## src/rtl/lsu_pkg.sv

```systemverilog
// ============================================================================
// Module  : lsu_pkg
// Brief   : Size encodings, lane helpers and FIFO entry widths for the LSU.
// Rev     : 1.0 - initial release
// ============================================================================
`default_nettype none

package lsu_pkg;

    typedef enum logic [1:0] {
        SZ_B   = 2'b00,
        SZ_H   = 2'b01,
        SZ_W   = 2'b10,
        SZ_ILL = 2'b11
    } size_e;

    localparam int SIZE_W = 2;
    localparam int OFF_W  = 2;

    function automatic logic misaligned(input size_e sz, input logic [1:0] off);
        case (sz)
            SZ_B:    return 1'b0;
            SZ_H:    return off[0];
            SZ_W:    return |off;
            default: return 1'b1;
        endcase
    endfunction

    function automatic logic [3:0] be_gen(input size_e sz, input logic [1:0] off);
        case (sz)
            SZ_B:    return 4'b0001 << off;
            SZ_H:    return off[1] ? 4'b1100 : 4'b0011;
            default: return 4'b1111;
        endcase
    endfunction

    function automatic logic [31:0] wdata_rep(input size_e sz, input logic [31:0] wd);
        case (sz)
            SZ_B:    return {4{wd[7:0]}};
            SZ_H:    return {2{wd[15:0]}};
            default: return wd;
        endcase
    endfunction

    function automatic logic [31:0] load_extract(input size_e sz, input logic sext,
                                                 input logic [1:0] off, input logic [31:0] rd);
        logic [7:0]  b;
        logic [15:0] h;
        b = rd[{off, 3'b000} +: 8];
        h = off[1] ? rd[31:16] : rd[15:0];
        case (sz)
            SZ_B:    return {{24{sext & b[7]}}, b};
            SZ_H:    return {{16{sext & h[15]}}, h};
            default: return rd;
        endcase
    endfunction

endpackage

`default_nettype wire

```

## src/rtl/lsu_obi_master_if.sv

```systemverilog
// ============================================================================
// Module  : lsu_obi_master_if
// Brief   : RI5CY-style data bus (req/gnt/rvalid) between LSU and memory.
// Rev     : 1.0 - initial release
// ============================================================================
`default_nettype none

interface lsu_obi_master_if;
    logic        data_req_o;
    logic [31:0] data_addr_o;
    logic        data_we_o;
    logic [3:0]  data_be_o;
    logic [31:0] data_wdata_o;
    logic        data_gnt_i;
    logic        data_rvalid_i;
    logic [31:0] data_rdata_i;

    modport master (
        output data_req_o, data_addr_o, data_we_o, data_be_o, data_wdata_o,
        input  data_gnt_i, data_rvalid_i, data_rdata_i
    );

    modport slave (
        input  data_req_o, data_addr_o, data_we_o, data_be_o, data_wdata_o,
        output data_gnt_i, data_rvalid_i, data_rdata_i
    );
endinterface

`default_nettype wire

```

## src/rtl/lsu_txn_fifo.sv

```systemverilog
// ============================================================================
// Module  : lsu_txn_fifo
// Brief   : In-order FIFO of granted-but-unanswered bus transactions.
// Rev     : 1.0 - initial release
// ============================================================================
`default_nettype none

module lsu_txn_fifo #(
    parameter int DEPTH = 2,
    parameter int WIDTH = 8,
    localparam int PTR_W = (DEPTH > 1) ? $clog2(DEPTH) : 1,
    localparam int CNT_W = $clog2(DEPTH + 1)
) (
    input  wire logic             clk,
    input  wire logic             rst,
    input  wire logic             push_i,
    input  wire logic [WIDTH-1:0] data_i,
    input  wire logic             pop_i,
    output logic      [WIDTH-1:0] data_o,
    output logic      [CNT_W-1:0] count_o,
    output logic                  full_o,
    output logic                  empty_o
);

    logic [WIDTH-1:0] mem_q [DEPTH];
    logic [PTR_W-1:0] wr_ptr_q, rd_ptr_q;
    logic [CNT_W-1:0] count_q;
    logic             w_push, w_pop;

    // Explicit wrap so non-trivial depths and DEPTH=1 share one pointer scheme.
    function automatic logic [PTR_W-1:0] ptr_inc(input logic [PTR_W-1:0] p);
        return (p == PTR_W'(DEPTH - 1)) ? '0 : p + 1'b1;
    endfunction

    assign full_o  = (count_q == CNT_W'(DEPTH));
    assign empty_o = (count_q == '0);
    assign count_o = count_q;
    assign data_o  = mem_q[rd_ptr_q];
    assign w_push  = push_i && (!full_o || pop_i);
    assign w_pop   = pop_i && !empty_o;

    always_ff @(posedge clk or posedge rst) begin
        if (rst) begin
            wr_ptr_q <= '0;
            rd_ptr_q <= '0;
            count_q  <= '0;
        end else begin
            if (w_push) wr_ptr_q <= ptr_inc(wr_ptr_q);
            if (w_pop)  rd_ptr_q <= ptr_inc(rd_ptr_q);
            case ({w_push, w_pop})
                2'b10:   count_q <= count_q + 1'b1;
                2'b01:   count_q <= count_q - 1'b1;
                default: count_q <= count_q;
            endcase
        end
    end

    always_ff @(posedge clk) begin
        if (w_push) mem_q[wr_ptr_q] <= data_i;
    end

endmodule

`default_nettype wire

```

## src/rtl/lsu_obi_master.sv

```systemverilog
// ============================================================================
// Module  : lsu_obi_master
// Brief   : Load/store unit driving a req/gnt/rvalid data bus with in-order tracking.
// Rev     : 1.0 - initial release
// ============================================================================
`default_nettype none

module lsu_obi_master
    import lsu_pkg::*;
#(
    parameter int OUTSTANDING_MAX = 2,
    parameter int TAG_W           = 5
) (
    input  wire logic             clk,
    input  wire logic             rst,
    input  wire logic             lsu_valid_i,
    output logic                  lsu_ready_o,
    input  wire logic             lsu_we_i,
    input  wire logic [1:0]       lsu_size_i,
    input  wire logic             lsu_sext_i,
    input  wire logic [31:0]      lsu_addr_i,
    input  wire logic [31:0]      lsu_wdata_i,
    input  wire logic [TAG_W-1:0] lsu_tag_i,
    output logic                  lsu_rvalid_o,
    output logic                  lsu_rwe_o,
    output logic      [31:0]      lsu_rdata_o,
    output logic      [TAG_W-1:0] lsu_rtag_o,
    output logic                  lsu_err_o,
    output logic      [TAG_W-1:0] lsu_err_tag_o,
    output logic                  lsu_proto_err_o,
    lsu_obi_master_if.master      bus
);

    localparam int CNT_W = $clog2(OUTSTANDING_MAX + 1);
    localparam logic [CNT_W:0] C_MAX = (CNT_W + 1)'(OUTSTANDING_MAX);

    typedef struct packed {
        logic              we;
        logic [SIZE_W-1:0] size;
        logic              sext;
        logic [OFF_W-1:0]  off;
        logic [TAG_W-1:0]  tag;
    } ent_t;

    logic              req_q, req_d;
    logic [29:0]       addr_q;
    logic              we_q, sext_q;
    logic [3:0]        be_q;
    logic [31:0]       wdata_q;
    logic [SIZE_W-1:0] size_q;
    logic [OFF_W-1:0]  off_q;
    logic [TAG_W-1:0]  tag_q;

    logic              rvalid_q, rwe_q, err_q, proto_q;
    logic [31:0]       rdata_q;
    logic [TAG_W-1:0]  rtag_q, err_tag_q;

    size_e             w_size;
    logic              w_mis, w_accept, w_issue, w_push, w_pop, w_proto;
    logic [CNT_W-1:0]  w_cnt;
    logic [CNT_W:0]    w_inflight;
    logic              w_full, w_empty;
    ent_t              w_push_ent, w_head;

    assign w_size     = size_e'(lsu_size_i);
    assign w_mis      = misaligned(w_size, lsu_addr_i[1:0]);
    assign w_inflight = {1'b0, w_cnt} + {{CNT_W{1'b0}}, req_q};
    // A pop in this cycle is deliberately not credited, keeping ready off the rvalid path.
    assign lsu_ready_o = (!req_q || bus.data_gnt_i) && !w_full && (w_inflight < C_MAX);
    assign w_accept   = lsu_valid_i && lsu_ready_o;
    assign w_issue    = w_accept && !w_mis;
    assign w_push     = req_q && bus.data_gnt_i;
    assign w_pop      = bus.data_rvalid_i && !w_empty;
    assign w_proto    = bus.data_rvalid_i && w_empty;
    assign req_d      = w_issue ? 1'b1 : (w_push ? 1'b0 : req_q);

    assign w_push_ent = '{we: we_q, size: size_q, sext: sext_q, off: off_q, tag: tag_q};

    lsu_txn_fifo #(
        .DEPTH (OUTSTANDING_MAX),
        .WIDTH ($bits(ent_t))
    ) u_fifo (
        .clk     (clk),
        .rst     (rst),
        .push_i  (w_push),
        .data_i  (w_push_ent),
        .pop_i   (w_pop),
        .data_o  (w_head),
        .count_o (w_cnt),
        .full_o  (w_full),
        .empty_o (w_empty)
    );

    always_ff @(posedge clk or posedge rst) begin
        if (rst) begin
            req_q     <= 1'b0;
            addr_q    <= '0;
            we_q      <= 1'b0;
            sext_q    <= 1'b0;
            be_q      <= '0;
            wdata_q   <= '0;
            size_q    <= '0;
            off_q     <= '0;
            tag_q     <= '0;
            rvalid_q  <= 1'b0;
            rwe_q     <= 1'b0;
            rdata_q   <= '0;
            rtag_q    <= '0;
            err_q     <= 1'b0;
            err_tag_q <= '0;
            proto_q   <= 1'b0;
        end else begin
            req_q <= req_d;
            if (w_issue) begin
                addr_q  <= lsu_addr_i[31:2];
                we_q    <= lsu_we_i;
                sext_q  <= lsu_sext_i;
                be_q    <= be_gen(w_size, lsu_addr_i[1:0]);
                wdata_q <= wdata_rep(w_size, lsu_wdata_i);
                size_q  <= lsu_size_i;
                off_q   <= lsu_addr_i[1:0];
                tag_q   <= lsu_tag_i;
            end

            err_q <= w_accept && w_mis;
            if (w_accept && w_mis) err_tag_q <= lsu_tag_i;

            rvalid_q <= w_pop;
            if (w_pop) begin
                rwe_q   <= w_head.we;
                rtag_q  <= w_head.tag;
                rdata_q <= w_head.we ? 32'h0
                         : load_extract(size_e'(w_head.size), w_head.sext, w_head.off, bus.data_rdata_i);
            end

            if (w_proto) proto_q <= 1'b1;
        end
    end

    assign bus.data_req_o   = req_q;
    assign bus.data_addr_o  = {addr_q, 2'b00};
    assign bus.data_we_o    = we_q;
    assign bus.data_be_o    = be_q;
    assign bus.data_wdata_o = wdata_q;

    assign lsu_rvalid_o    = rvalid_q;
    assign lsu_rwe_o       = rwe_q;
    assign lsu_rdata_o     = rdata_q;
    assign lsu_rtag_o      = rtag_q;
    assign lsu_err_o       = err_q;
    assign lsu_err_tag_o   = err_tag_q;
    assign lsu_proto_err_o = proto_q;

endmodule

`default_nettype wire

```

## src/flat_wrapper.sv

```systemverilog
// flat-port wrapper written by rule: the top's interface ports become plain ports
module lsu_obi_master_flat import lsu_pkg::*;
#(
    parameter int OUTSTANDING_MAX = 2,
    parameter int TAG_W           = 5
)
  (clk, rst, lsu_valid_i, lsu_ready_o, lsu_we_i, lsu_size_i, lsu_sext_i, lsu_addr_i, lsu_wdata_i, lsu_tag_i, lsu_rvalid_o, lsu_rwe_o, lsu_rdata_o, lsu_rtag_o, lsu_err_o, lsu_err_tag_o, lsu_proto_err_o, bus_data_req_o, bus_data_addr_o, bus_data_we_o, bus_data_be_o, bus_data_wdata_o, bus_data_gnt_i, bus_data_rvalid_i, bus_data_rdata_i);
  lsu_obi_master_if bus_i ();
  input  wire logic clk;
  input  wire logic rst;
  input  wire logic lsu_valid_i;
  output logic lsu_ready_o;
  input  wire logic lsu_we_i;
  input  wire logic [1:0] lsu_size_i;
  input  wire logic lsu_sext_i;
  input  wire logic [31:0] lsu_addr_i;
  input  wire logic [31:0] lsu_wdata_i;
  input  wire logic [TAG_W-1:0] lsu_tag_i;
  output logic lsu_rvalid_o;
  output logic lsu_rwe_o;
  output logic      [31:0] lsu_rdata_o;
  output logic      [TAG_W-1:0] lsu_rtag_o;
  output logic lsu_err_o;
  output logic      [TAG_W-1:0] lsu_err_tag_o;
  output logic lsu_proto_err_o;
  output wire logic [$bits(bus_i.data_req_o)-1:0] bus_data_req_o;
  output wire logic [$bits(bus_i.data_addr_o)-1:0] bus_data_addr_o;
  output wire logic [$bits(bus_i.data_we_o)-1:0] bus_data_we_o;
  output wire logic [$bits(bus_i.data_be_o)-1:0] bus_data_be_o;
  output wire logic [$bits(bus_i.data_wdata_o)-1:0] bus_data_wdata_o;
  input wire logic [$bits(bus_i.data_gnt_i)-1:0] bus_data_gnt_i;
  input wire logic [$bits(bus_i.data_rvalid_i)-1:0] bus_data_rvalid_i;
  input wire logic [$bits(bus_i.data_rdata_i)-1:0] bus_data_rdata_i;
  assign bus_data_req_o = bus_i.data_req_o;
  assign bus_data_addr_o = bus_i.data_addr_o;
  assign bus_data_we_o = bus_i.data_we_o;
  assign bus_data_be_o = bus_i.data_be_o;
  assign bus_data_wdata_o = bus_i.data_wdata_o;
  assign bus_i.data_gnt_i = bus_data_gnt_i;
  assign bus_i.data_rvalid_i = bus_data_rvalid_i;
  assign bus_i.data_rdata_i = bus_data_rdata_i;
  lsu_obi_master #(.OUTSTANDING_MAX(OUTSTANDING_MAX), .TAG_W(TAG_W)) u_core (.clk(clk), .rst(rst), .lsu_valid_i(lsu_valid_i), .lsu_ready_o(lsu_ready_o), .lsu_we_i(lsu_we_i), .lsu_size_i(lsu_size_i), .lsu_sext_i(lsu_sext_i), .lsu_addr_i(lsu_addr_i), .lsu_wdata_i(lsu_wdata_i), .lsu_tag_i(lsu_tag_i), .lsu_rvalid_o(lsu_rvalid_o), .lsu_rwe_o(lsu_rwe_o), .lsu_rdata_o(lsu_rdata_o), .lsu_rtag_o(lsu_rtag_o), .lsu_err_o(lsu_err_o), .lsu_err_tag_o(lsu_err_tag_o), .lsu_proto_err_o(lsu_proto_err_o), .bus(bus_i));
endmodule
```

## config.mk

```make
export PLATFORM = ihp-sg13g2
export DESIGN_NAME = lsu_obi_master_flat
export DESIGN_NICKNAME = d
export VERILOG_FILES = /design/src/rtl/lsu_pkg.sv /design/src/rtl/lsu_obi_master_if.sv /design/src/rtl/lsu_txn_fifo.sv /design/src/rtl/lsu_obi_master.sv /design/src/flat_wrapper.sv
export SDC_FILE = /design/constraint.sdc
export NUM_CORES = 1
export LEC_CHECK = 0
export BUFFER_PORTS_ARGS = -buffer_cell sg13g2_buf_2
export CORE_ASPECT_RATIO = 1.75
export CORE_MARGIN = 17
export CORE_UTILIZATION = 57
export CTS_CLUSTER_DIAMETER = 80
export DETAILED_ROUTE_END_ITERATION = 8
export PLACE_DENSITY = 0.94
export SYNTH_ARGS = -nofsm -noshare
export SYNTH_HDL_FRONTEND = slang
export SYNTH_SLANG_ARGS = --single-unit
```

## constraint.sdc

```tcl
create_clock -name clk -period 4 [get_ports clk]
set_input_delay 0.4 -clock clk [delete_from_list [all_inputs] [get_ports clk]]
set_output_delay 0.4 -clock clk [all_outputs]
set_load 0.05 [all_outputs]
```

# Yosys cells after proc, flatten, opt, wreduce, memory -nomap -nowiden
# Memory sizes are Yosys's and may differ from the RTL's.
# Index checks and enable logic that the tools add are counted.
# totals
regBits	128
ram_bits	22
output_inout_bits	117
mem_count	1
# op_classes
addsub	5
order_cmp	1
n_eq_ne	6
n_shift	2
muxes	14
bitwise	2
n_reduce_logical	22
# mem_list
name	words	width	rd	rd_ports_with_merged_regs	wr	line_no	rtl
u_core.u_fifo.mem_q	2	11	1	0	1	lsu_txn_fifo.sv:25	logic [WIDTH-1:0] mem_q [DEPTH];
# ops
op	n
32-bit case mux with 2 select lines	2
32-bit 2-to-1 mux	1
32-bit by 6-bit variable part select with 8-bit output	1
16-bit 2-to-1 mux	1
1-bit logical AND	10
4-bit case mux with 2 select lines	1
2-bit by 1-bit == test with 1-bit output (second input constant)	3
2-bit == test (second input constant)	3
2-bit logical NOT	3
1-bit 2-to-1 mux	6
1-bit logical NOT	4
4-bit 2-to-1 mux	1
2-bit case mux with 2 select lines	1
2-bit nonzero test	2
1-bit by 2-bit left shift with 4-bit output (first input constant)	1
2-bit by 1-bit adder with 3-bit output	1
3-bit by 2-bit < comparator with 1-bit output (second input constant)	1
1-bit case mux with 3 select lines	1
1-bit adder (second input constant)	2
2-bit by 1-bit adder with 2-bit output (second input constant)	1
1-bit bitwise AND	2
1-bit logical OR	2
2-bit OR reduction	1
2-bit by 1-bit subtractor with 2-bit output (second input constant)	1

# Logic depth before layout (Yosys ltp)
# Gate-level depths: netlist of the first run.
# logic_depth
ltp_word	7
ltp_mapped	10
depth_no_buf	5

# Cells and area by module
# A second synthesis of the first run with hierarchy kept.
# hier_totals
hier_cells	616
hier_area_um2	12699.9
# by_module_without_submodules
module	instances	cells_per_inst	area_each_um2
lsu_obi_master	1	530	10540.8
lsu_txn_fifo	1	86	2159.1

# Least setup slack after synthesis of the first run
# Ideal clock, no wire load.
# synth_timing
path_kind	input -> register
start	input port bus_data_gnt_i
end	register u_core.we_q, in the netlist u_core.bus.data_we_o
setup_time_ps	121
arrival_ps	1211
required_ps	3879
path_slack_ps	2668
path_stages	6
path_buffers	2
cell_sequence	nand2b_1 a21oi_2 nand3b_1 buf_4 buf_4 mux2_1
# synth_via
elab_chain_cells	5
# synth_rtl
item	line_no	rtl
from (decl)	flat_wrapper.sv:31	input wire logic [$bits(bus_i.data_gnt_i)-1:0] bus_data_gnt_i;
1-bit logical OR	lsu_obi_master.sv:69	assign lsu_ready_o = (!req_q || bus.data_gnt_i) && !w_full && (w_inflight < C_MAX);
1-bit logical AND (2 in series)	lsu_obi_master.sv:69	
net lsu_ready_o	flat_wrapper.sv:12	output logic lsu_ready_o;
1-bit logical AND	lsu_obi_master.sv:70	assign w_accept = lsu_valid_i && lsu_ready_o;
1-bit logical AND	lsu_obi_master.sv:71	assign w_issue = w_accept && !w_mis;
to (signal assigned)	lsu_obi_master.sv:116	we_q <= lsu_we_i;
to (decl)	lsu_obi_master.sv:47	logic we_q, sext_q;
# The timed path passes the listed nets, and every way through them passes these cells.
# A chain may end at the register's enable or synchronous reset.

# Final worst setup path of the first run
# layout_timing
start	input port lsu_size_i[1]
end	register u_core.addr_q[10]
# layout_via
elab_chain_cells	4
word_cells_on_any_way	6
# layout_rtl
item	line_no	rtl
from (decl)	flat_wrapper.sv:14	input wire logic [1:0] lsu_size_i;
2-bit == test, or another cell as far along	lsu_pkg.sv:21	case (sz)
1-bit case mux with 3 select lines *	lsu_pkg.sv:21	
1-bit logical NOT *	lsu_obi_master.sv:71	
1-bit logical AND *	lsu_obi_master.sv:71	
to (signal assigned)	lsu_obi_master.sv:115	addr_q <= lsu_addr_i[31:2];
to (decl)	lsu_obi_master.sv:46	logic [29:0] addr_q;
# Mark *: on every way between the ends. The rest lies on a longest branch, timed or not.

==> impl_results.md, run 1 <==
- Synth cell types: 36
- DR vias/cell: 6.28
- Status: finished with violations
- Worst setup EP type: register
- I/O pins: between 200 and 250
- Proportion of layout cells with a drive suffix above 1: between 20% and 30%
- Worst Setup Start Kind: input port
- Failing checks: fanout limit
- FP Rows: 51
- Final Slew Violations: 0
- Area of the core: ~22,000 µm²
- Primary FF master, synth: dfrbpq_1
- Antenna-violating nets left: 0
- Clock latency on the worst-skew pair: 370 ps
- Layout Cells excl Fill: approximately 960
- Number of port buffers: about 220
- Pwr Total: 0.00695 W
- Final setup violation count: 0
- Pwr dens: approximately 420 nW/µm²
- Clk pwr share: 24.7%
- Die Y: ~230 µm
- Mapped Cells: about 640
- Largest net degree at the start of global routing: 17
- DP Wirelength: 22.9 mm
- Peak supply drop: about 5.4 mV
- Clock transition at path regs: 30 ps
- DR iter-0 viols: around 460
- Dominant cell by count in the synthesized netlist: dfrbpq_1
- Comb pwr share: a little under a third
- CTS Buf Count: just under 50
- Hold depth: 2
- Initial antenna violation count: 0
- CP Cell Sequence: buf_2, buf_1, o21ai_1, a21oi_1, nand3b_1, buf_1, buf_1, buf_1, buf_1, buf_1, mux2_1
- CTS tree: done
- GRT Overall Usage: about 12%
- Design area: 16,400 µm²
- Detailed Routing Iterations Pass 1: 5
- CTS H-tree lvls: 5
- Max-fanout violation count: 1
- Area Overhead vs Synth: 28.7%
- RSZ-0062 raised after global routing: no
- Critical Path Most Common Cell: buf_1
- Vias in the first global route: a little over 6,000
- Syn avg cell area: between 15 and 20 µm²
- Max Root-Sink Buffers: 3
- Switching pwr: between 0.002 and 0.0025 W
- Tap cells: 0
- Placed insts: around 900
- Worst-path fanout max: 8
- Initial Util: roughly three fifths
- R2r worst-path depth: 9
- Diodes inserted: 0
- # hold bufs at CTS: 0
- Internal Pwr Total: between 0.004 and 0.005 W
- DR vias: slightly above 6,000
- CTS Sinks: 150
- WL final: 29.6 mm
- Normalized max-slew margin: between 80% and 90%
- Dominant cell type by area after synthesis: dfrbpq_1
- First-pass GRT wire length: 44.2 mm
- Top post-synthesis cells by count: dfrbpq_1 (150), mux2_1 (88), nand2_1 (81), o21ai_1 (47), a21oi_1 (41)
- Final hold violations: 0
- DIE WIDTH: 147 µm
- Setup TNS: 0 ps
- Final period util: approximately half
- Actual slew at the worst max-slew pin: around 380 ps
- Sw Share: 31.2%
- Fin crit period: 2010 ps
- Yosys reg bits: 150
- Worst EP required: approximately 4300 ps
- WHS: about 200 ps
- Slowest stage delay, CP: ~240 ps
- Ys Warns: 1
- Sequential share of the synthesized area: between 50 and 60%
- Yosys top cell area share: between 50% and 60%
- Synthesized cell area: about 13,000 µm²
- Hold WC Path Type: input port to register
- Leakage: a little under 500 nW
- Max frequency: ~500 MHz
- Area contributors post-synth: dfrbpq_1 (58%), mux2_1 (13%), nand2_1 (4.6%)
- Clock Skews: around 10 ps
- Die ar.: between 30,000 and 40,000 µm²
- Gates resized, CTS repair: 0
- Kind of critical path: input port to register
- Seq pwr share: roughly 45%
- Crit-path slowest cell: buf_1
- MaxCap Viol Count: 0
- Root buffer cell: buf_8
- Routed len/inst: ~30 µm
- Number of remaining DRC errors: 0
- Critical Path AT: ~2300 ps
- Placement Cell Area: 14,800 µm²
- Post-CTS setup buffers: 0
- Gpl congestion: 0.618
- Total Nets Final: about 1,100
- Total grt overflow: 0
==> sequential cells by signal, indices dropped and copies added, names as in the netlist, 2 cells and up <==
signal,flops
u_core.bus.data_wdata_o,32
u_core.lsu_rdata_o,32
u_core.addr_q,30
u_core.u_fifo.mem_q,22
u_core.lsu_err_tag_o,5
u_core.lsu_rtag_o,5
u_core.tag_q,5
u_core.bus.data_be_o,4
u_core.off_q,2
u_core.size_q,2
u_core.u_fifo.count_o,2
==> power by group through the flow <==
stage,Clock [W],Sequential (W),Combinational [W]
2_1_floorplan,0,0.00375,0.000888
6_report,0.00172,0.00310,0.00214
3_5_place_dp,0,0.00310,0.00211
4_1_cts,0.00172,0.00310,0.00213
3_3_place_gp,0,0.00309,0.00205
5_1_grt,0.00180,0.00315,0.00225
==> critical path, delay by kind of cell <==
kind            cells  cell delay [ps]
compound gates      2              230
buf+inv             7             1260
mux                 1              220
simple gates        1              150
==> routing by layer <==
| metal | part of all wire, % | global-route usage (%) | wire length [µm] |
|---|---|---|---|
| Metal5 | 0.061 | 0 | 18 |
| Metal4 | 5.7 | 0.474 | 1700 |
| Metal2 | 51 | 30.2 | 15000 |
| Metal3 | 43 | 17.0 | 12800 |
==> cell families (layout without fill, tap and decap cells) <==
family / after synthesis / count (layout) / synth area share, %
XOR/XNOR: 3 / 3 / 0.342
multiplexers: 89 / 89 / 12.7
AO/OA/AOI/OAI: 135 / 135 / 10.7
flip-flops: 150 / 150 / 57.7
AND/OR/NAND/NOR: 197 / 197 / 13.2
other: 2 / 24 / 0.114
buffers and inverters: 61 / 364 / 5.29
==> per-stage QoR <==
stage          worst slack, ps  utilization [%]
2_1_floorplan             1200                -
3_3_place_gp              1870             68.5
3_5_place_dp              1780             68.5
5_1_grt                   1910             75.7
6_report                  1990             75.7
4_1_cts                   2050             75.7
==> final timing paths <==
path	startpoint	endpoint	slack (ps)
worst max-delay path	lsu_size_i[1]	u_core.addr_q[10]	1990
worst min-delay path	bus_data_gnt_i	u_core.bus.data_req_o	200
worst max register to register	u_core.u_fifo.count_o[0]	u_core.addr_q[10]	2050
worst min register to register	u_core.lsu_rtag_o[1]	u_core.lsu_rtag_o[1]	280
max in group asynchronous	rst	u_core.lsu_rdata_o[12]	2800
min in group asynchronous	rst	u_core.lsu_err_tag_o[4]	360
==> cell usage in the layout, fill, tap and decap left out, drive strengths merged <==
master and count:
or2 3, mux2 89, nor4 1, and2 17, nand2 91, tielo 2, xnor2 3, nand4 4
or4 1, dfrbpq 150, nor3 2, buf 345, a221oi 7, nor2 14, inv 19, and3 2
nand3 30, a22oi 27, nor2b 17, nand2b 11, or3 1, tiehi 22, a21o 12, a21oi 42
nand3b 3, o21ai 47
==> area by class of cell <==
class	count	area (µm²)
clock buffers	49	1500
tie cells	24	174
repair buffers	296	2550
fillers	808	5270
flip-flops and latches	150	7350
clock inverters	10	54.4
inverters	9	49.0
multi-input cells	424	4700
Note: power is estimated with default switching activity, not from simulation.
==> run 2, diff against run 1 <==
--- a/config.mk
+++ b/config.mk
@@ -8,10 +8,10 @@
 export BUFFER_PORTS_ARGS = -buffer_cell sg13g2_buf_2
 export CORE_ASPECT_RATIO = 1.75
 export CORE_MARGIN = 17
-export CORE_UTILIZATION = 57
+export CORE_UTILIZATION = 47
 export CTS_CLUSTER_DIAMETER = 80
 export DETAILED_ROUTE_END_ITERATION = 8
-export PLACE_DENSITY = 0.94
+export PLACE_DENSITY = 0.83
 export SYNTH_ARGS = -nofsm -noshare
 export SYNTH_HDL_FRONTEND = slang
 export SYNTH_SLANG_ARGS = --single-unit
==> constraint.sdc (replaced) <==
create_clock -name clk -period 1.7 [get_ports clk]
set_input_delay 0.17 -clock clk [delete_from_list [all_inputs] [get_ports clk]]
set_output_delay 0.17 -clock clk [all_outputs]
set_load 0.05 [all_outputs]
==> impl_results.md, run 2 (same netlist as run 1, synthesis figures left out) <==
- Initial Util: 47.7% (-11 points)
- Root buffer cell: buf_8
- Final Slew Violations: 0 (unchanged)
- Normalized max-slew margin: 86.0% (+1.0 points)
- Most frequent cells in the layout: buf_2 (229), dfrbpq_1 (150), mux2_1 (88)
- DIE WIDTH: 158 µm (+7.8%)
- Area Overhead vs Synth: 35.7%
- WL final: 30.4 mm (+2.7%)
- DRT Metal2 WL: 15.7 mm (+4.2%)
- Final setup violation count: 0 (unchanged)
- Reg2reg start: u_core.u_fifo.rd_ptr_q
- Leakage: 749 nW (+54%)
- Largest net degree at the start of global routing: 17 (unchanged)
- Routed len/inst: 29.8 µm (-3.1%)
- CP Buf/Inv Count: 2 (-5)
- Worst-path fanout max: 8 (unchanged)
- Initial antenna violation count: 0 (unchanged)
- Die ar.: 39,900 µm² (+17%)
- Setup TNS: 0 ps (unchanged)
- I/O pins: 227 (unchanged)
- Post-CTS setup buffers: 0 (unchanged)
- Most common cell after layout, fill and taps aside: buf_2
- Clock latency on the worst-skew pair: 370 ps (about the same)
- Die Y: 252 µm (+8.6%)
- Critical Path AT: 1760 ps (-500 ps)
- DR top layer: Metal4
- Diodes inserted: 0 (unchanged)
- CTS Sinks: 150 (unchanged)
- Detail Route Metal4 WL: 1.25 mm (-26%)
- Status: finished with violations
- First-pass GRT wire length: 45.6 mm (+3.1%)
- Clock transition at path regs: 30 ps (about the same)
- RSZ-0062 raised after global routing: no
- Number of port buffers: 224 (unchanged)
- Design area: 17,300 µm² (+5.4%)
- Antenna-violating nets left: 0 (unchanged)
- DR iter-0 viols: 385 (-16%)
- Actual slew at the worst max-slew pin: 351 ps (-25.7 ps)
- Wire length on Metal3: 13.5 mm (+4.8%)
- MaxCap Viol Count: 0 (unchanged)
- Max Root-Sink Buffers: 3 (unchanged)
- Number of remaining DRC errors: 0 (unchanged)
- Hold WC Path Type: input port to register
- Proportion of layout cells with a drive suffix above 1: 29.0% (-0.89 points)
- Worst Setup Start Kind: register
- Vias in the first global route: 6,155 (+2.0%)
- Total grt overflow: 0 (unchanged)
- GRT Overall Usage: 10.3% (-1.3 points)
- Kind of critical path: register to register
- Max-fanout violation count: 1 (unchanged)
- Hold_sp: bus_data_rdata_i[5]
- Critical path origin: u_core.u_fifo.rd_ptr_q
- CTS Buf Count: 49 (unchanged)
- Worst EP required: 1940 ps (-2310 ps)
- Critical Path Most Common Cell: buf_1
- DP Wirelength: 22.7 mm (-0.81%)
- Utilization after layout: 64.7% (-11 points)
- CTS tree: done
- DR vias/cell: 5.87 (-6.5%)
- Max frequency: roughly 660 MHz
- Final period util: between 80% and 90%
- Crit-path slowest cell: dfrbpq_1
- Gpl congestion: 0.591 (-4.3%)
- DR vias: 5,978 (-1.0%)
- Final hold violations: 0 (unchanged)
- Fin crit period: approximately 1500 ps
- Area of the core: 26,700 µm² (+23%)
- Worst reg-to-reg setup slack: 190 ps (-1860 ps)
- Peak supply drop: 15.3 mV (+180%)
- Clock Skews: 6.54 ps (-3.74 ps)
- Top Family by Delay on Critical Path: buffers and inverters
- Pwr dens: 948 nW/µm² (+120%)
- CTS H-tree lvls: 5 (unchanged)
- FP Rows: 57 (+12%)
- Tap cells: 0 (unchanged)
- CP Cell Sequence: buf_1, mux2_1, nor2b_2, nand2_1, a21o_2, buf_1, nand2_2
- Slowest stage delay, CP: 240 ps (about the same)
- Placement Cell Area: 14,900 µm² (+0.51%)
- Failing checks: fanout limit
- Total Nets Final: 1,121 (+5.4%)
- Detailed Routing Iterations Pass 1: 4 (-1)
- Worst setup EP type: register
==> run 2: changes by cell type in the layout (fill, tap and decap cells not counted) <==
cell / before / now
buf_2: 224 / 229
buf_4: 0 / 2
inv_1: 19 / 18
inv_2: 0 / 1
dlygate4sd3_1: 0 / 50
==> run 2: final timing paths <==
path,to,depth (start not counted)
worst min-delay path,u_core.lsu_rdata_o[5],3
worst min register to register,u_core.lsu_proto_err_o,1
worst max-delay path,u_core.lsu_rdata_o[18],7
worst max register to register,u_core.lsu_rdata_o[18],7
min in group asynchronous,u_core.tag_q[0],2
max in group asynchronous,u_core.lsu_rdata_o[6],4
==> run 2: report_power, final <==
group | internal (W) | switching [W]
Combinational | 0.00183 | 0.00321
Sequential | 0.00670 | 0.000577
Clock | 0.00280 | 0.00125
==> run 2: repair_timing <==
action / 4_1_cts / 5_1_grt
hold endpoints to repair: 50 / 1
hold buffers: 49 / 1
gates resized for setup: 0 / 0
==> run 2: tightest hold or removal path, stage by stage <==
cell and delay (ps):
buf_2 60, nand3_1 40, nand3_1 70
==> run 2: layer usage <==
layer | vias up | GRT usage (%)
Metal3 | 190 | 15.7
Metal2 | 2714 | 26.4
Metal5 | - | 0
Metal1 | 3074 | -
Metal4 | 0 | 0.522
==> run 2: layout make-up <==
type	instances	area, µm²
Tie cell	24	174
Sequential cell	150	7350
Clock inverter	10	54.4
Timing Repair Buffer	353	3450
Fill cell	1224	9410
Multi-Input combinational cell	424	4700
Clock buffer	49	1500
Inverter	9	50.8
==> run 2: metrics by stage <==
stage                     power (W)  worst slack, ps  std cells  hold slack [ps]
after floorplan              0.0109              201        659              244
after global placement       0.0121              292        910              273
after detailed placement     0.0122              224        910              276
after CTS                    0.0164              222       1018             2.61
after global routing         0.0170             69.0       1019             1.98
final                        0.0164              187       1019             21.3
==> run 3, diff against run 2 <==
--- a/config.mk
+++ b/config.mk
@@ -8,10 +8,10 @@
 export BUFFER_PORTS_ARGS = -buffer_cell sg13g2_buf_2
 export CORE_ASPECT_RATIO = 1.75
 export CORE_MARGIN = 17
-export CORE_UTILIZATION = 47
+export CORE_UTILIZATION = 53
 export CTS_CLUSTER_DIAMETER = 80
 export DETAILED_ROUTE_END_ITERATION = 8
-export PLACE_DENSITY = 0.83
+export PLACE_DENSITY = 0.89
 export SYNTH_ARGS = -nofsm -noshare
 export SYNTH_HDL_FRONTEND = slang
 export SYNTH_SLANG_ARGS = --single-unit
==> constraint.sdc (replaced) <==
create_clock -name clk -period 1.4 [get_ports clk]
set_input_delay 0.14 -clock clk [delete_from_list [all_inputs] [get_ports clk]]
set_output_delay 0.14 -clock clk [all_outputs]
set_load 0.05 [all_outputs]
==> impl_results.md, run 3 (same netlist as run 1, synthesis figures left out) <==
- I/O pins: 227 (unchanged)
- Failing checks: fanout limit
- Worst Setup Start Kind: register
- DR iter-0 viols: 602 (+56%)
- Area Overhead vs Synth: 39.5%
- Normalized max-slew margin: 89.2% (+3.2 points)
- Global Route Metal3 Usage: 17.9% (+2.2 points)
- Detailed Routing Iterations Pass 1: 4 (unchanged)
- Routed len/inst: 33.3 µm (+12%)
- Tap cells: 0 (unchanged)
- Area taken by multi-input logic gates: 4700 µm² (about the same)
- Proportion of layout cells with a drive suffix above 1: 29.7% (+0.62 points)
- Max Root-Sink Buffers: 3 (unchanged)
- WHS: 16.4 ps (-4.90 ps)
- Final Slew Violations: 0 (unchanged)
- R2r worst-path depth: 8 (+1)
- First-pass GRT wire length: 51.1 mm (+12%)
- Global-route Metal2 utilization: 33.0% (+6.6 points)
- Total grt overflow: 0 (unchanged)
- Most frequent cells in the layout: buf_2 (242), dfrbpq_1 (150), mux2_1 (87)
- Worst-path fanout max: 7 (-1)
- Worst EP required: 1650 ps (-290 ps)
- Most common cell after layout, fill and taps aside: buf_2
- Layout Cells excl Fill: 1,055 (+3.5%)
- CTS tree: done
- MaxCap Viol Count: 0 (unchanged)
- Placed insts: 928 (+2.0%)
- Final setup violation count: 0 (unchanged)
- Pwr Total: 0.0202 W (+24%)
- Largest net degree at the start of global routing: 17 (unchanged)
- Area of the core: 23,400 µm² (-12%)
- Crit-path slowest cell: mux2_1
- Utilization after layout: 76.0% (+11 points)
- Endpoint of the worst register-to-register path: u_core.lsu_rdata_o[26]
- Wire length on Metal3: 14.3 mm (+6.2%)
- Hold WC Path Type: input port to register
- Final period util: 94.5% (+5.5 points)
- Number of port buffers: 224 (unchanged)
- Diodes inserted: 0 (unchanged)
- Peak supply drop: 14.3 mV (-6.7%)
- DR vias: 6,682 (+12%)
- Kind of critical path: register to register
- CTS Sinks: 150 (unchanged)
- Initial Util: 54.5% (+6.8 points)
- Clock transition at path regs: 30 ps (about the same)
- Total Nets Final: 1,157 (+3.2%)
- DR vias/cell: 6.33 (+8.0%)
- DIE WIDTH: 151 µm (-4.6%)
- Hold_sp: lsu_wdata_i[30]
- Die ar.: 36,100 µm² (-9.4%)
- CTS H-tree lvls: 5 (unchanged)
- Max-fanout violation count: 1 (unchanged)
- Final hold violations: 0 (unchanged)
- Number of remaining DRC errors: 0 (unchanged)
- FP Rows: 53 (-7.0%)
- Filler cells: 888 (-27%)
- Status: finished with violations
- Clock latency on the worst-skew pair: 370 ps (about the same)
- FF+latch area: 7350 µm² (unchanged)
- GRT Overall Usage: 12.7% (+2.4 points)
- Root buffer cell: buf_8
- Busiest grt layer: Metal2
- Leakage: 529 nW (-29%)
- CP Cell Sequence: buf_2, buf_1, mux2_1, nor2b_2, nand2_1, a21o_2, buf_2, nand2_1
- Reg2reg start: u_core.u_fifo.rd_ptr_q
- Pwr dens: 1140 nW/µm² (+20%)
- Clock Skews: 9.81 ps (+3.27 ps)
- Max frequency: 756 MHz (+14%)
- Fin crit period: 1320 ps (-190 ps)
- CTS Buf Count: 49 (unchanged)
- Actual slew at the worst max-slew pin: 272 ps (-79.7 ps)
- Vias in the first global route: 6,633 (+7.8%)
- Slowest stage delay, CP: 220 ps (-20 ps)
- Antenna-violating nets left: 0 (unchanged)
- Worst reg-to-reg setup slack: 80 ps (-110 ps)
- Initial antenna violation count: 0 (unchanged)
- Critical Path AT: 1570 ps (-190 ps)
- DP Wirelength: 23.5 mm (+3.4%)
- Gpl congestion: 0.616 (+4.2%)
- WL final: 35.2 mm (+16%)
- Hold path endpoint: u_core.bus.data_wdata_o[30]
- Hold depth: 3 (unchanged)
- DRT Metal2 WL: 17.7 mm (+13%)
- Worst setup EP type: register
- Detail Route Metal4 WL: 3.09 mm (+150%)
- Metal4 Usage GRT: 1.27% (+0.75 points)
- Die Y: 239 µm (-5.0%)
[run 3: critical path: cells and delay by family, from the launching register on]
| family | cells | cell delay [ps] |
|---|---|---|
| flops | 1 | 190 |
| mux | 1 | 220 |
| simple gates | 3 | 240 |
| compound gates | 1 | 190 |
| buf+inv | 3 | 360 |
[run 3: metal layers]
metal	up-vias	share of wire, %
Metal5	-	0.051
Metal2	3082	50
Metal4	5	8.8
Metal3	444	41
Metal1	3151	-
[run 3: metrics by stage]
step,area (µm²),setup slack [ps],setup TNS [ps]
floorplan,12900,153,0
global placement,15100,156,0
detailed placement,15100,118,0
CTS,17700,66.1,0
global route,17800,-13.9,-14.1
finish,17800,76.8,0
[run 3: cell type report]
cell class / count / share of cell area (%)
Multi-Input combinational cell: 424 / 26.5
Clock inverter: 10 / 0.306
Inverter: 9 / 0.306
Clock buffer: 49 / 8.47
Sequential cell: 150 / 41.4
Tie cell: 24 / 0.981
Timing Repair Buffer: 389 / 22.1
[run 3: worst max path at each step]
| stage | from | to | slack (ps) | cells after the start |
|---|---|---|---|---|
| final | u_core.u_fifo.rd_ptr_q | u_core.lsu_rdata_o[26] | 80 | 8 |
| after global routing | u_core.u_fifo.rd_ptr_q | u_core.lsu_rdata_o[26] | -10 | 8 |
| after global placement | u_core.u_fifo.count_o[0] | u_core.lsu_rdata_o[11] | 160 | 6 |
| after CTS | u_core.u_fifo.count_o[0] | lsu_ready_o | 70 | 4 |
| after detailed placement | lsu_addr_i[0] | u_core.addr_q[13] | 120 | 7 |
| after floorplan | u_core.bus.data_req_o | u_core.bus.data_we_o | 150 | 5 |
[run 3: what timing repair did]
item | 4_1_cts | 5_1_grt
resized for setup | 0 | 6
endpoints found under the setup margin | 0 | 15
setup buffers | 0 | 1
endpoints found under the hold margin | 70 | 2
hold buffers | 65 | 2
[run 3: power breakdown]
group / switching, W / internal [W]
combinational: 0.00411 / 0.00233
sequential: 0.000746 / 0.00814
clock: 0.00150 / 0.00341
total: 0.00636 / 0.0139
